<file path="config.mk">
export PLATFORM = ihp-sg13g2
export DESIGN_NAME = l2_bus_arbiter
export DESIGN_NICKNAME = d
export VERILOG_FILES = /design/src/rtl/arb_pkg.sv /design/src/rtl/sat_counter16.sv /design/src/rtl/l2_bus_arbiter.sv
export SDC_FILE = /design/constraint.sdc
export NUM_CORES = 1
export LEC_CHECK = 0
export ABC_AREA = 1
export ABC_CLOCK_PERIOD_IN_PS = 1400
export BUFFER_PORTS_ARGS = -buffer_cell sg13g2_buf_2
export CAP_MARGIN = 20
export CORE_ASPECT_RATIO = 1.25
export CORE_UTILIZATION = 39
export DETAILED_ROUTE_END_ITERATION = 6
export PLACE_DENSITY = 0.88
export SYNTH_ARGS = -nofsm -noshare
export SYNTH_HDL_FRONTEND = slang
export SYNTH_SLANG_ARGS = --single-unit
</file>
<file path="constraint.sdc">
create_clock -name clk -period 1.4 [get_ports clk]
set_input_delay 0.21 -clock clk [delete_from_list [all_inputs] [get_ports clk]]
set_output_delay 0.21 -clock clk [all_outputs]
set_load 0.02 [all_outputs]
</file>
<file path="src/rtl/arb_pkg.sv">
// Shared types for the L2 port arbiter: ownership states and last-grant encoding.
package arb_pkg;

    typedef enum logic [1:0] {
        IDLE  = 2'd0,
        OWN_A = 2'd1,
        OWN_B = 2'd2
    } arb_state_t;

    localparam logic GRANT_A = 1'b0;
    localparam logic GRANT_B = 1'b1;

endpackage

</file>
<file path="src/rtl/sat_counter16.sv">
// 16-bit event counter that sticks at all-ones instead of wrapping.
module sat_counter16 (
    input  logic        clk,
    input  logic        reset,
    input  logic        inc,
    output logic [15:0] count
);

    always_ff @(posedge clk) begin
        if (reset) begin
            count <= 16'h0000;
        end else if (inc && (count != 16'hFFFF)) begin
            count <= count + 16'h0001;
        end
    end

endmodule

</file>
<file path="src/rtl/l2_bus_arbiter.sv">
// Round-robin owner arbiter for the shared L2 port: forwards the owner's request,
// stalls the other L1 and mirrors the owner's activity to it as snoop strobes.
module l2_bus_arbiter
    import arb_pkg::*;
#(
    parameter int n  = 32,
    parameter int aw = 10
) (
    input  logic          clk,
    input  logic          reset,
    input  logic          L1A_read_request,
    input  logic          L1A_write_request,
    input  logic [aw-1:0] L1A_word_address,
    input  logic [n-1:0]  L1A_write_word,
    input  logic          L1B_read_request,
    input  logic          L1B_write_request,
    input  logic [aw-1:0] L1B_word_address,
    input  logic [n-1:0]  L1B_write_word,
    input  logic          L2_busy_in,
    input  logic [n-1:0]  L2_rdata_in,
    output logic          L2_read_request,
    output logic          L2_write_request,
    output logic [aw-1:0] L2_word_address,
    output logic [n-1:0]  L2_wdata,
    output logic [n-1:0]  L1A_read_word,
    output logic [n-1:0]  L1B_read_word,
    output logic          L2_busy_out_A,
    output logic          L2_busy_out_B,
    output logic          others_read_request_A,
    output logic          others_write_request_A,
    output logic          others_read_request_B,
    output logic          others_write_request_B,
    output logic          grant_A,
    output logic          grant_B,
    output logic [31:0]   arb_statistics,
    output logic [1:0]    state_dbg
);

    // Handshake: a request (read or write) is the L1's "valid"; the per-L1 busy
    // is its inverted "ready". A request must stay high until a cycle in which
    // that L1 is granted and its busy is low; the request is consumed there.

    arb_state_t  state;
    logic        last_grant;
    logic        req_a;
    logic        req_b;
    logic        win_a;
    logic        win_b;
    logic [15:0] grants_a;
    logic [15:0] grants_b;

    assign req_a = L1A_read_request | L1A_write_request;
    assign req_b = L1B_read_request | L1B_write_request;

    // On a tie the requester that did not own the port last time wins.
    assign win_a = (state == IDLE) && req_a && (!req_b || (last_grant == GRANT_B));
    assign win_b = (state == IDLE) && req_b && (!req_a || (last_grant == GRANT_A));

    always_ff @(posedge clk) begin
        if (reset) begin
            state      <= IDLE;
            last_grant <= GRANT_B;
        end else begin
            case (state)
                IDLE: begin
                    if (win_a) begin
                        state <= OWN_A;
                    end else if (win_b) begin
                        state <= OWN_B;
                    end
                end
                OWN_A: begin
                    if (!req_a && !L2_busy_in) begin
                        state      <= IDLE;
                        last_grant <= GRANT_A;
                    end
                end
                OWN_B: begin
                    if (!req_b && !L2_busy_in) begin
                        state      <= IDLE;
                        last_grant <= GRANT_B;
                    end
                end
                default: state <= IDLE;
            endcase
        end
    end

    sat_counter16 u_cnt_a (
        .clk   (clk),
        .reset (reset),
        .inc   (win_a),
        .count (grants_a)
    );

    sat_counter16 u_cnt_b (
        .clk   (clk),
        .reset (reset),
        .inc   (win_b),
        .count (grants_b)
    );

    always_comb begin
        L2_read_request        = 1'b0;
        L2_write_request       = 1'b0;
        L2_word_address        = '0;
        L2_wdata               = '0;
        L1A_read_word          = '0;
        L1B_read_word          = '0;
        L2_busy_out_A          = req_a;
        L2_busy_out_B          = req_b;
        others_read_request_A  = 1'b0;
        others_write_request_A = 1'b0;
        others_read_request_B  = 1'b0;
        others_write_request_B = 1'b0;
        grant_A                = 1'b0;
        grant_B                = 1'b0;
        case (state)
            OWN_A: begin
                grant_A                = 1'b1;
                L2_read_request        = L1A_read_request;
                L2_write_request       = L1A_write_request;
                L2_word_address        = L1A_word_address;
                L2_wdata               = L1A_write_word;
                L1A_read_word          = L2_rdata_in;
                L2_busy_out_A          = L2_busy_in;
                others_read_request_B  = L1A_read_request;
                others_write_request_B = L1A_write_request;
            end
            OWN_B: begin
                grant_B                = 1'b1;
                L2_read_request        = L1B_read_request;
                L2_write_request       = L1B_write_request;
                L2_word_address        = L1B_word_address;
                L2_wdata               = L1B_write_word;
                L1B_read_word          = L2_rdata_in;
                L2_busy_out_B          = L2_busy_in;
                others_read_request_A  = L1B_read_request;
                others_write_request_A = L1B_write_request;
            end
            default: ;
        endcase
    end

    assign arb_statistics = {grants_b, grants_a};
    assign state_dbg      = state;

endmodule

</file>
Yosys cells after proc, flatten, opt, wreduce, memory -nomap -nowiden
Index checks and enable logic that the tools add are counted.
{"block": "op_classes", "n_mul": 0, "n_shift": 0, "div": 0, "addsub": 2, "n_reduce_logical": 17, "bitwise_logic": 3, "eq_ne": 7, "n_mux": 22, "magnitude_cmp": 0}
{"op": "2-to-1 mux 32 bit", "count": 2}
{"op": "one-hot mux 32 bit (2 select lines)", "count": 1}
{"op": "adder 16 x 1 -> 16 bit, second input constant", "count": 2}
{"op": "!= test 16 bit, second input constant", "count": 2}
{"op": "one-hot mux 10 bit (2 select lines)", "count": 1}
{"op": "2-to-1 mux 1 bit", "count": 10}
{"op": "logical AND 1 bit", "count": 8}
{"op": "2-to-1 mux 2 bit", "count": 4}
{"op": "one-hot mux 1 bit (2 select lines)", "count": 3}
{"op": "one-hot mux 2 bit (3 select lines)", "count": 1}
{"op": "AND reduction 3 bit", "count": 2}
{"op": "!= test 2 bit, second input constant", "count": 2}
{"op": "zero test 1 bit", "count": 3}
{"op": "!= test 3 x 1 -> 1 bit, second input constant", "count": 1}
{"op": "== test 2 x 1 -> 1 bit, second input constant", "count": 1}
{"op": "== test 2 bit, second input constant", "count": 1}
{"op": "zero test 2 bit", "count": 1}
{"op": "logical OR 1 bit", "count": 2}
{"op": "bitwise OR 1 bit", "count": 2}
{"op": "nonzero test 2 bit", "count": 1}
{"op": "NOT 1 bit", "count": 1}
{"block": "word_totals", "n_memories": 0, "ff_bits": 35, "latchBits": 0, "ramBits": 0, "romBits": 0}

Logic depth before layout (Yosys ltp)
Gate-level depths: netlist (run 1).
{"block": "depth", "depth_word": 7, "mapped_depth": 13, "depth_no_buf": 11}

Cells and area by module
From an unflattened synthesis (run 1), not the netlist that was laid out.
{"block": "unflattened", "cells_unflattened": 516, "area_unflattened_um2": 5914.9}
{"module": "sat_counter16", "cells_each": 116, "seq_area_each_um2": 783.8, "n_inst": 2, "area_per_inst_um2": 1654.7}
{"module": "l2_bus_arbiter", "cells_each": 284, "seq_area_each_um2": 147.0, "n_inst": 1, "area_per_inst_um2": 2605.5}

Worst setup path after synthesis (run 1)
Ideal clock, no wire load.
{"block": "synth_path", "path_type": "reg2reg", "startpoint": "register u_cnt_a.count[0]", "endpoint": "register u_cnt_a.count[0]", "path_stages_with_launch": 13, "path_buffers": 2, "period_less_slack_ps": 1649, "required_ps": 1274, "path_slack_ps": -249, "t_arrival_ps": 1523, "setup_ps": 126, "path_cell_list": "dfrbpq_1 -> nand2_2 -> nor3_2 -> nand4_1 -> nor3_2 -> nand3_1 -> nor3_2 -> nand3_1 -> buf_4 -> nand2_2 -> buf_8 -> nand2_2 -> a21oi_2"}
{"block": "synth_via", "elab_chain_cells": 2, "elab_cells_between_ends": 3}
{"element": "from (decl)", "line": "sat_counter16.sv:6", "text": "output logic [15:0] count"}
{"element": "from (signal assigned)", "line": "sat_counter16.sv:13", "text": "count <= count + 16'h0001;"}
{"element": "parallel branches: the longest is 2 deep, another holds adder 16 x 1 -> 16 bit"}
Parallel ways; which one is timed is not known.
A chain may end at the register's enable or synchronous reset.

Worst setup path in the final report (run 1)
{"block": "layout_path", "startpoint": "register u_cnt_b.count[0]", "endpoint": "register u_cnt_b.count[2]"}
{"block": "layout_via", "elab_chain_cells": 2, "elab_cells_between_ends": 3}
{"element": "from (decl)", "line": "sat_counter16.sv:6"}
{"element": "from (signal assigned)", "line": "sat_counter16.sv:13"}
{"element": "parallel branches: the longest is 2 deep, another holds adder 16 x 1 -> 16 bit"}
Parallel ways; which one is timed is not known.

==> flow_metrics.py, run 1 <==
metrics = {
    "floorplanning": {
        "start_util": 0.407,
        "fp.coreArea_um2": 13600,
        "die_x_um": 142,
        "floorplan.tapcells": 0,
        "dieArea_um2": 23800,
        "dieHeight_um": 168,
        "num_io_pins": 273,
        "number_of_core_rows": 34,
    },
    "placement": {
        "final_weighted_congestion_in_routability_driven_placement": 0.577,
        "place.port_buffers": 272,
        "dp_wirelength_mm": 17.6,
        "placedInstanceArea_um2": 8660,
        "detailedPlace.worstSlack_ns": -0.00124,
    },
    "layout": {
        "final_layout_size_suffix_gt1_frac": 0.433,
        "synthToLayoutAreaGrowth_pct": 64.0,
        "finish.net_count": 1014,
        "final_cell_area_um2": 9090,
        "insertedDiodeCount": 0,
    },
    "global_route": {
        "gr-usage-all-layers": 0.108,
        "grt_pass1_vias": 3811,
        "number_of_antenna_violations_at_the_first_check_in_global_routing": 0,
        "grt_first_pass_wirelength_mm": 28.5,
        "globalRouteOverflowTotal": 0,
        "maximum_number_of_pins_on_one_net_before_global_route_repair": 9,
    },
    "timing": {
        "max_freq_mhz": 650,
        "fin_clk_skew_ns": 0.00648,
        "timing_hold_violations_final": 0,
        "finalSetupViolations": 18,
        "timing_max_transition_violations_final": 0,
        "tightest_slew_ns": 0.275,
        "post-route-min-period_ns": 1.54,
        "min_period_over_period": 1.10,
        "setup_slack_ns": -0.139,
        "number_of_max_fanout_violations_in_the_final_report": 0,
        "max_slew_margin": 0.890,
        "unrepaired_setup_endpoints_after_global_routing": "yes",
    },
    "route": {
        "drtPass1Iterations": 4,
        "wirelength_metal2_mm": 10.3,
        "metal3_length_mm": 9.21,
        "metal4WireLength_um": 871,
        "routed_wl_mm": 20.4,
        "vias": 4287,
        "remaining_antenna_violation_count": 0,
        "routed_wire_length_per_instance_um": 22.7,
        "remaining_drcs": 0,
        "drt_iter0_markers": 265,
        "via_per_inst": 4.78,
    },
    "clock_tree": {
        "cts-buffers-inserted": 9,
        "cts.sink_count": 35,
        "clock_latency_ns": 0.22,
        "clk_transition_reported_paths_ns": 0.04,
        "cts_tree": "done",
        "clockBufferDepth": 2,
        "h_tree_depth": 3,
        "root_buffer": "buf_4",
    },
    "setup_path": {
        "minimum_setup_slack_among_reg_to_reg_paths_ns": -0.14,
        "path_class": "reg2reg",
        "critical-path-slowest-cell": "dfrbpq_2",
        "crit_path_frequent_cell": "nor3_2",
        "crit_buf_inv": 1,
        "crit_path_max_fanout": 8,
        "end_kind": "register",
        "setup.worst_path.start_class": "register",
        "path_delay_family": "simple AND/OR/NAND/NOR gates",
        "worstPathCellList": "nand2_2 -> nor3_2 -> nand4_1 -> nor3_2 -> nand3_1 -> nor3_2 -> nand3_1 -> buf_4 -> nand2_2 -> nand2_1 -> a21oi_2",
        "max_stage_delay_ns": 0.19,
        "critical_path_required_ns": 1.50,
        "worst_ep_arrival_time_ns": 1.64,
    },
    "yosys": {
        "dominantRegCellSynth": "dfrbpq_1",
        "synth_top_area_share": 0.309,
        "yosys-top-cells-count": "inv_1 (111), nor2_1 (84), nand2_1 (80)",
        "yosysSeqAreaShare": 0.309,
        "synth.avg_cell_area_um2": 10.9,
        "synthDominantAreaCellType": "dfrbpq_1",
        "netlist_area_um2": 5540,
        "synthCells": 510,
        "synth.most_common_cell": "inv_1",
        "yosysUniqueCellTypes": 26,
        "synth_seq_cells": 35,
        "dominant_cells_by_area_after_synthesis": "dfrbpq_1 (31%), nor2_1 (11%), inv_1 (11%)",
        "ys_warnings": 1,
    },
    "hold_path": {
        "worst_hold_path_type": "in2reg",
    },
    "outcome": {
        "violations": "negative setup slack",
        "outcome": "finished, violations left",
    },
    "power": {
        "static-leakage-power_nw": 332,
        "worst_vdd_rail_ir_drop_mv": 6.19,
        "pwr_cell_area_nw_per_um2": 328,
    },
    "run": {
        "drv_cap": 0,
    },
}
-- power by group --
group	switching, W	internal (W)
clock network	0.000249	0.000262
logic	0.000616	0.000421
registers	0.0000243	0.00141
-- layout by cell type, fill, tap and decap left out --
master	n
a21o_1	1
a21oi_1	21
a21oi_2	13
and2_1	1
and2_2	1
buf_1	65
buf_2	286
buf_4	16
buf_8	5
dfrbpq_1	25
dfrbpq_2	10
inv_1	113
inv_2	5
inv_8	1
nand2_1	72
nand2_2	31
nand2b_1	2
nand3_1	21
nand4_1	2
nor2_1	81
nor2_2	11
nor2b_1	6
nor2b_2	2
nor3_1	5
nor3_2	7
o21ai_1	48
or2_1	2
tiehi	35
xnor2_1	8
-- repair_timing --
action | CTS | global route
setup buffers | 13 | 12
pin swaps | 2 | 5
gates resized for setup | 7 | 20
setup endpoints to repair | 22 | 94
hold buffers | 0 | 0
-- cells by family after synthesis --
kind of cell	after synthesis	share of synthesized area
and+or+nand+nor	244	0.366
AOI/OAI and AO/OA	83	0.145
buffers and inverters	139	0.157
other	1	0.00131
DFF	35	0.309
xor gates and xnor gates	8	0.0209
-- worst reg2reg max path: stages, from the launching register on --
cell and delay [ns]:
dfrbpq_2 0.19, nand2_2 0.06, nor3_2 0.08, nand4_1 0.17
nor3_2 0.14, nand3_1 0.16, nor3_2 0.12, nand3_1 0.13
buf_4 0.12, nand2_2 0.09, nand2_1 0.08, a21oi_2 0.07
-- routing by layer --
metal	global-route usage	up-vias	part of all wire
Metal1	-	2289	-
Metal2	0.277	1869	0.50
Metal3	0.166	129	0.45
Metal4	0.00172	0	0.043
Metal5	0	-	0
-- worst paths after layout --
| path | startpoint | end | cells past startpoint |
|---|---|---|---|
| setup / recovery | u_cnt_b.count[0] | u_cnt_b.count[2] | 11 |
| hold / removal | reset | u_cnt_b.count[15] | 2 |
| setup reg to reg | u_cnt_b.count[0] | u_cnt_b.count[2] | 11 |
| hold reg to reg | u_cnt_a.count[12] | u_cnt_a.count[12] | 2 |
-- area by class of cell --
cell class | count | area [um2]
clock buffer | 11 | 145
clock inverter | 5 | 27.2
fill | 804 | 4540
inverter | 114 | 642
multi-input combinational | 335 | 3020
sequential | 35 | 1730
tie | 35 | 254
timing repair buffer | 361 | 3270
-- registers in the layout (all words and copies together), names as in the netlist --
| register | count |
|---|---|
| last_grant | 1 |
| state_dbg | 2 |
| u_cnt_b.count | 16 |
| u_cnt_a.count | 16 |
-- stage by stage --
step	cells	TNS, ns	power [W]	hold WS (ns)	utilization
2_1_floorplan	544	-3.28	0.00197	0.299	-
3_3_place_gp	857	0	0.00244	0.303	0.635
3_5_place_dp	857	-0.00124	0.00245	0.305	0.635
4_1_cts	886	-0.0361	0.00297	0.136	0.657
5_1_grt	896	-6.41	0.00312	0.137	0.667
6_report	896	-1.89	0.00298	0.146	0.667
Note: power is estimated with default switching activity, not from simulation.
==> run 2, diff against run 1 <==
--- a/config.mk
+++ b/config.mk
@@ -5,12 +5,11 @@
 export SDC_FILE = /design/constraint.sdc
 export NUM_CORES = 1
 export LEC_CHECK = 0
-export ABC_AREA = 1
 export ABC_CLOCK_PERIOD_IN_PS = 1400
 export BUFFER_PORTS_ARGS = -buffer_cell sg13g2_buf_2
 export CAP_MARGIN = 20
 export CORE_ASPECT_RATIO = 1.25
-export CORE_UTILIZATION = 39
+export CORE_UTILIZATION = 37
 export DETAILED_ROUTE_END_ITERATION = 6
 export PLACE_DENSITY = 0.88
 export SYNTH_ARGS = -nofsm -noshare
==> flow_metrics.py, run 2 <==
metrics = {
    "clock_tree": {
        "clk_transition_reported_paths_ns": 0.04,
        "cts.sink_count": 35,
        "clock_latency_ns": 0.22,
        "holdBufCountCts": 0,
        "h_tree_depth": 3,
        "clockBufferDepth": 2,
        "cts_tree": "done",
        "root_buffer": "buf_4",
        "cts-buffers-inserted": 9,
    },
    "setup_path": {
        "setup.worst_path.start_class": "register",
        "path_class": "reg2reg",
        "path_delay_family": "simple AND/OR/NAND/NOR gates",
        "worst_ep_arrival_time_ns": 1.48,
        "max_stage_delay_ns": 0.20,
        "worstPathCellList": "buf_1 -> or2_1 -> a221oi_1 -> buf_2 -> buf_2 -> nand3_1 -> and2_1 -> nor3_2",
        "crit_path_frequent_cell": "buf_2",
        "crit_buf_inv": 3,
        "critical-path-slowest-cell": "dfrbpq_2",
        "critical_path_required_ns": 1.50,
        "minimum_setup_slack_among_reg_to_reg_paths_ns": 0.02,
        "crit_path_max_fanout": 6,
        "end_kind": "register",
    },
    "floorplanning": {
        "num_io_pins": 273,
        "fp.coreArea_um2": 12800,
        "dieHeight_um": 164,
        "number_of_core_rows": 33,
        "dieArea_um2": 22700,
        "die_x_um": 138,
        "start_util": 0.385,
        "floorplan.tapcells": 0,
    },
    "yosys": {
        "ys_warnings": 1,
        "synthDominantAreaCellType": "dfrbpq_1",
        "yosys-top-cells-count": "and2_1 (74), inv_1 (56), a22oi_1 (43)",
        "dominantRegCellSynth": "dfrbpq_1",
        "yosysSeqAreaShare": 0.348,
        "synthCells": 393,
        "dominant_cells_by_area_after_synthesis": "dfrbpq_1 (35%), and2_1 (14%), a22oi_1 (9.5%)",
        "synth_top_area_share": 0.348,
        "synth.avg_cell_area_um2": 12.6,
        "yosysUniqueCellTypes": 29,
        "synth_seq_cells": 35,
        "netlist_area_um2": 4940,
        "synth.most_common_cell": "and2_1",
    },
    "timing": {
        "post-route-min-period_ns": 1.38,
        "max_slew_margin": 0.901,
        "finalSetupViolations": 0,
        "timing_max_transition_violations_final": 0,
        "max_freq_mhz": 726,
        "min_period_over_period": 0.984,
        "timing_hold_violations_final": 0,
        "fin_clk_skew_ns": 0.00263,
        "number_of_max_fanout_violations_in_the_final_report": 0,
        "setup_tns_ns": 0,
        "tightest_slew_ns": 0.247,
    },
    "layout": {
        "final_cell_area_um2": 8040,
        "finish.net_count": 856,
        "most_frequent_cells_in_the_layout": "buf_2 (291), and2_1 (74), inv_1 (60)",
        "nFillCells": 697,
        "insertedDiodeCount": 0,
        "leading_cell_type_in_the_layout_fill_and_taps_excluded": "buf_2",
        "synthToLayoutAreaGrowth_pct": 62.9,
        "final_layout_size_suffix_gt1_frac": 0.424,
    },
    "outcome": {
        "outcome": "finished, final reports clean",
    },
    "placement": {
        "dp_wirelength_mm": 17.5,
        "placedInstanceArea_um2": 7780,
        "final_weighted_congestion_in_routability_driven_placement": 0.688,
        "place.port_buffers": 272,
    },
    "route": {
        "drt_iter0_markers": 277,
        "via_per_inst": 5.37,
        "vias": 3949,
        "routed_wl_mm": 19.9,
        "routed_wire_length_per_instance_um": 27.0,
        "drtPass1Iterations": 5,
        "remaining_drcs": 0,
        "remaining_antenna_violation_count": 0,
    },
    "power": {
        "worst_vdd_rail_ir_drop_mv": 5.09,
        "finalPower_w": 0.00266,
        "static-leakage-power_nw": 352,
        "pwr_cell_area_nw_per_um2": 331,
    },
    "global_route": {
        "number_of_antenna_violations_at_the_first_check_in_global_routing": 0,
        "gr-usage-all-layers": 0.113,
        "globalRouteOverflowTotal": 0,
        "grt_pass1_vias": 3582,
        "grt_first_pass_wirelength_mm": 27.9,
        "maximum_number_of_pins_on_one_net_before_global_route_repair": 9,
    },
    "run": {
        "drv_cap": 0,
    },
    "hold_path": {
        "worst_hold_path_type": "in2reg",
    },
}
==> run 2: power breakdown <==
part | total [W] | switching [W] | internal (W)
Sequential | 0.00138 | 0.0000121 | 0.00137
Combinational | 0.000796 | 0.000452 | 0.000344
Clock | 0.000487 | 0.000241 | 0.000246
==> run 2: worst reg2reg max path: stages, from the launching register on <==
cell and delay (ns):
dfrbpq_2 0.20, buf_1 0.08, or2_1 0.17, a221oi_1 0.13
buf_2 0.15, buf_2 0.11, nand3_1 0.18, and2_1 0.15
nor3_2 0.08
==> run 2: worst paths after layout <==
kind	start	to	depth (start not counted)
worst min-delay path	reset	state_dbg[0]	2
worst min register to register	u_cnt_b.count[1]	u_cnt_b.count[1]	2
worst max-delay path	state_dbg[1]	u_cnt_a.count[14]	8
worst max register to register	state_dbg[1]	u_cnt_a.count[14]	8
==> run 2: area by class of cell <==
| class | count | area (um2) | share of cell area |
|---|---|---|---|
| Tie cell | 35 | 254 | 0.0316 |
| Multi-Input combinational cell | 273 | 2680 | 0.333 |
| Sequential cell | 35 | 1720 | 0.214 |
| Clock buffer | 9 | 131 | 0.0162 |
| Clock inverter | 5 | 27.2 | 0.00338 |
| Inverter | 56 | 307 | 0.0381 |
| Timing Repair Buffer | 323 | 2930 | 0.364 |
==> run 2: what timing repair did <==
| item | 4_1_cts | 5_1_grt |
|---|---|---|
| gates cloned | 0 | 0 |
| pin swaps | 0 | 1 |
| endpoints found under the setup margin | 92 | 91 |
| setup buffers | 0 | 6 |
| hold endpoints to repair | 0 | 0 |
| resized for setup | 9 | 10 |
==> run 2: stage by stage <==
stage	hold WS, ns	util	std cells	setup slack, ns
CTS	0.145	0.621	730	0.00333
global route	0.149	0.628	736	-0.0766
floorplan	0.321	-	427	0.0881
finish	0.158	0.628	736	0.0219
global placement	0.294	0.607	716	0.0454
detailed placement	0.312	0.607	716	-0.0266
==> run 2: cells by family after synthesis <==
group,count (synthesis),share of synthesized area
compound gates,77,0.159
other cells,1,0.00147
flops,35,0.348
buf+inv,84,0.110
simple gates,189,0.360
mux,1,0.00368
xor+xnor,6,0.0177
==> run 2: routing by layer <==
| layer | routed length (um) | track usage | part of all wire |
|---|---|---|---|
| Metal2 | 9850 | 0.292 | 0.49 |
| Metal3 | 9030 | 0.172 | 0.45 |
| Metal4 | 932 | 0.00402 | 0.047 |
| Metal5 | 87 | 0.00172 | 0.0044 |
==> run 3, diff against run 2 <==
--- a/config.mk
+++ b/config.mk
@@ -6,7 +6,7 @@
 export NUM_CORES = 1
 export LEC_CHECK = 0
 export ABC_CLOCK_PERIOD_IN_PS = 1400
-export BUFFER_PORTS_ARGS = -buffer_cell sg13g2_buf_2
+export BUFFER_PORTS_ARGS = -buffer_cell sg13g2_buf_1
 export CAP_MARGIN = 20
 export CORE_ASPECT_RATIO = 1.25
 export CORE_UTILIZATION = 37
==> flow_metrics.py, run 3 (synthesis results as in run 2) <==
metrics = {
    "setup_path": {
        "max_stage_delay_ns": 0.22,
        "crit_path_max_fanout": 8,
        "path_class": "reg2out",
        "worst_ep_arrival_time_ns": 1.12,
        "critical-path-slowest-cell": "dfrbpq_2",
        "end_kind": "primary output",
        "crit_buf_inv": 5,
        "worstPathCellList": "nor2b_2 -> buf_8 -> buf_4 -> buf_2 -> a22oi_1 -> inv_1 -> buf_2",
        "crit_path_frequent_cell": "buf_2",
        "critical_path_required_ns": 1.19,
        "setup.worst_path.start_class": "register",
        "path_delay_family": "buffers and inverters",
    },
    "clock_tree": {
        "cts_tree": "done",
        "clock_latency_ns": 0.22,
        "cts-buffers-inserted": 9,
        "holdBufCountCts": 0,
        "h_tree_depth": 3,
        "cts.sink_count": 35,
        "clockBufferDepth": 2,
        "root_buffer": "buf_4",
        "clk_transition_reported_paths_ns": 0.04,
    },
    "floorplanning": {
        "floorplan.tapcells": 0,
        "fp.coreArea_um2": 12800,
        "die_x_um": 138,
        "dieArea_um2": 22700,
        "start_util": 0.385,
        "num_io_pins": 273,
        "dieHeight_um": 164,
        "number_of_core_rows": 33,
    },
    "route": {
        "drt_iter0_markers": 272,
        "remaining_antenna_violation_count": 0,
        "remaining_drcs": 0,
        "routed_wl_mm": 19.0,
        "routed_wire_length_per_instance_um": 25.9,
        "via_per_inst": 5.42,
        "vias": 3976,
        "drtPass1Iterations": 4,
    },
    "global_route": {
        "globalRouteOverflowTotal": 0,
        "grt_pass1_vias": 3717,
        "gr-usage-all-layers": 0.111,
        "maximum_number_of_pins_on_one_net_before_global_route_repair": 9,
        "number_of_antenna_violations_at_the_first_check_in_global_routing": 0,
        "grt_first_pass_wirelength_mm": 27.7,
    },
    "timing": {
        "post-route-min-period_ns": 1.33,
        "fin_clk_skew_ns": 0.00401,
        "number_of_max_fanout_violations_in_the_final_report": 0,
        "timing_max_transition_violations_final": 0,
        "finalSetupViolations": 0,
        "timing_hold_violations_final": 0,
        "max_slew_margin": 0.900,
        "min_period_over_period": 0.947,
        "tightest_slew_ns": 0.251,
        "setup_slack_ns": 0.0739,
        "max_freq_mhz": 754,
    },
    "placement": {
        "placedInstanceArea_um2": 7320,
        "place.port_buffers": 272,
        "final_weighted_congestion_in_routability_driven_placement": 0.700,
        "detailedPlace.worstSlack_ns": 0.0271,
        "dp_wirelength_mm": 16.7,
    },
    "power": {
        "power.share.switching": 0.269,
        "net_load_switching_power_w": 0.000697,
        "pwr_cell_area_nw_per_um2": 340,
        "power_report.internal_total_w": 0.00189,
        "static-leakage-power_nw": 364,
        "clockPowerShare": 0.186,
        "combinational_power_share": 0.278,
        "worst_vdd_rail_ir_drop_mv": 2.98,
        "p_seq_frac": 0.535,
    },
    "layout": {
        "most_frequent_cells_in_the_layout": "buf_1 (267), and2_1 (74), inv_1 (60)",
        "final_layout_size_suffix_gt1_frac": 0.0955,
        "final_cell_area_um2": 7610,
        "leading_cell_type_in_the_layout_fill_and_taps_excluded": "buf_1",
        "insertedDiodeCount": 0,
        "finish.net_count": 853,
        "synthToLayoutAreaGrowth_pct": 54.1,
    },
    "hold_path": {
        "worst_hold_path_type": "in2reg",
    },
    "run": {
        "drv_cap": 0,
    },
    "outcome": {
        "outcome": "finished, final reports clean",
    },
}
-- run 3: final cells by class --
class                      instances  area (um2)
inverter                          56         307
multi-input combinational        273        2680
tie                               35         254
clock buffer                       9         131
timing repair buffer             320        2490
fill                             721        5210
sequential                        35        1720
clock inverter                     5        27.2
-- run 3: per-layer routing --
metal | routed length, um | GRT usage | part of all wire
Metal5 | 78 | 0.000938 | 0.0041
Metal4 | 1060 | 0.00275 | 0.056
Metal2 | 9040 | 0.288 | 0.48
Metal3 | 8830 | 0.168 | 0.46
-- run 3: worst paths after layout --
| check | from | slack (ns) | cells past startpoint | endpoint |
|---|---|---|---|---|
| worst max-delay path | state_dbg[1] | 0.07 | 7 | L2_wdata[10] |
| worst min-delay path | reset | 0.17 | 2 | u_cnt_a.count[10] |
| worst max register to register | state_dbg[1] | 0.09 | 7 | u_cnt_a.count[10] |
| worst min register to register | u_cnt_b.count[2] | 0.32 | 2 | u_cnt_b.count[2] |
-- run 3: timing repair --
action / 4_1_cts / 5_1_grt
gates resized for setup: 11 / 41
setup endpoints to repair: 87 / 86
setup buffers: 0 / 1
-- run 3: through the flow --
| step | setup TNS [ns] | total power [W] | hold WS (ns) | utilization | instances |
|---|---|---|---|---|---|
| 2_1_floorplan | 0 | 0.00176 | 0.321 | - | 427 |
| 3_3_place_gp | 0 | 0.00206 | 0.297 | 0.571 | 718 |
| 3_5_place_dp | 0 | 0.00208 | 0.306 | 0.571 | 718 |
| 4_1_cts | 0 | 0.00257 | 0.163 | 0.586 | 732 |
| 5_1_grt | -0.00171 | 0.00270 | 0.163 | 0.594 | 733 |
| 6_report | 0 | 0.00259 | 0.170 | 0.594 | 733 |
-- run 3: worst register-to-register path: stages (launching register included) --
cell	delay (ns)
dfrbpq_2	0.21
or2_1	0.16
a221oi_1	0.14
buf_2	0.15
and2_1	0.13
buf_2	0.12
nand3_1	0.09
a221oi_1	0.16
-- run 3: power by group through the flow --
stage,Clock [W],Sequential (W),Combinational (W)
6_report,0.000482,0.00138,0.000720
5_1_grt,0.000540,0.00139,0.000774
4_1_cts,0.000496,0.00138,0.000689
3_5_place_dp,0,0.00140,0.000682
3_3_place_gp,0,0.00140,0.000663
2_1_floorplan,0,0.00140,0.000357
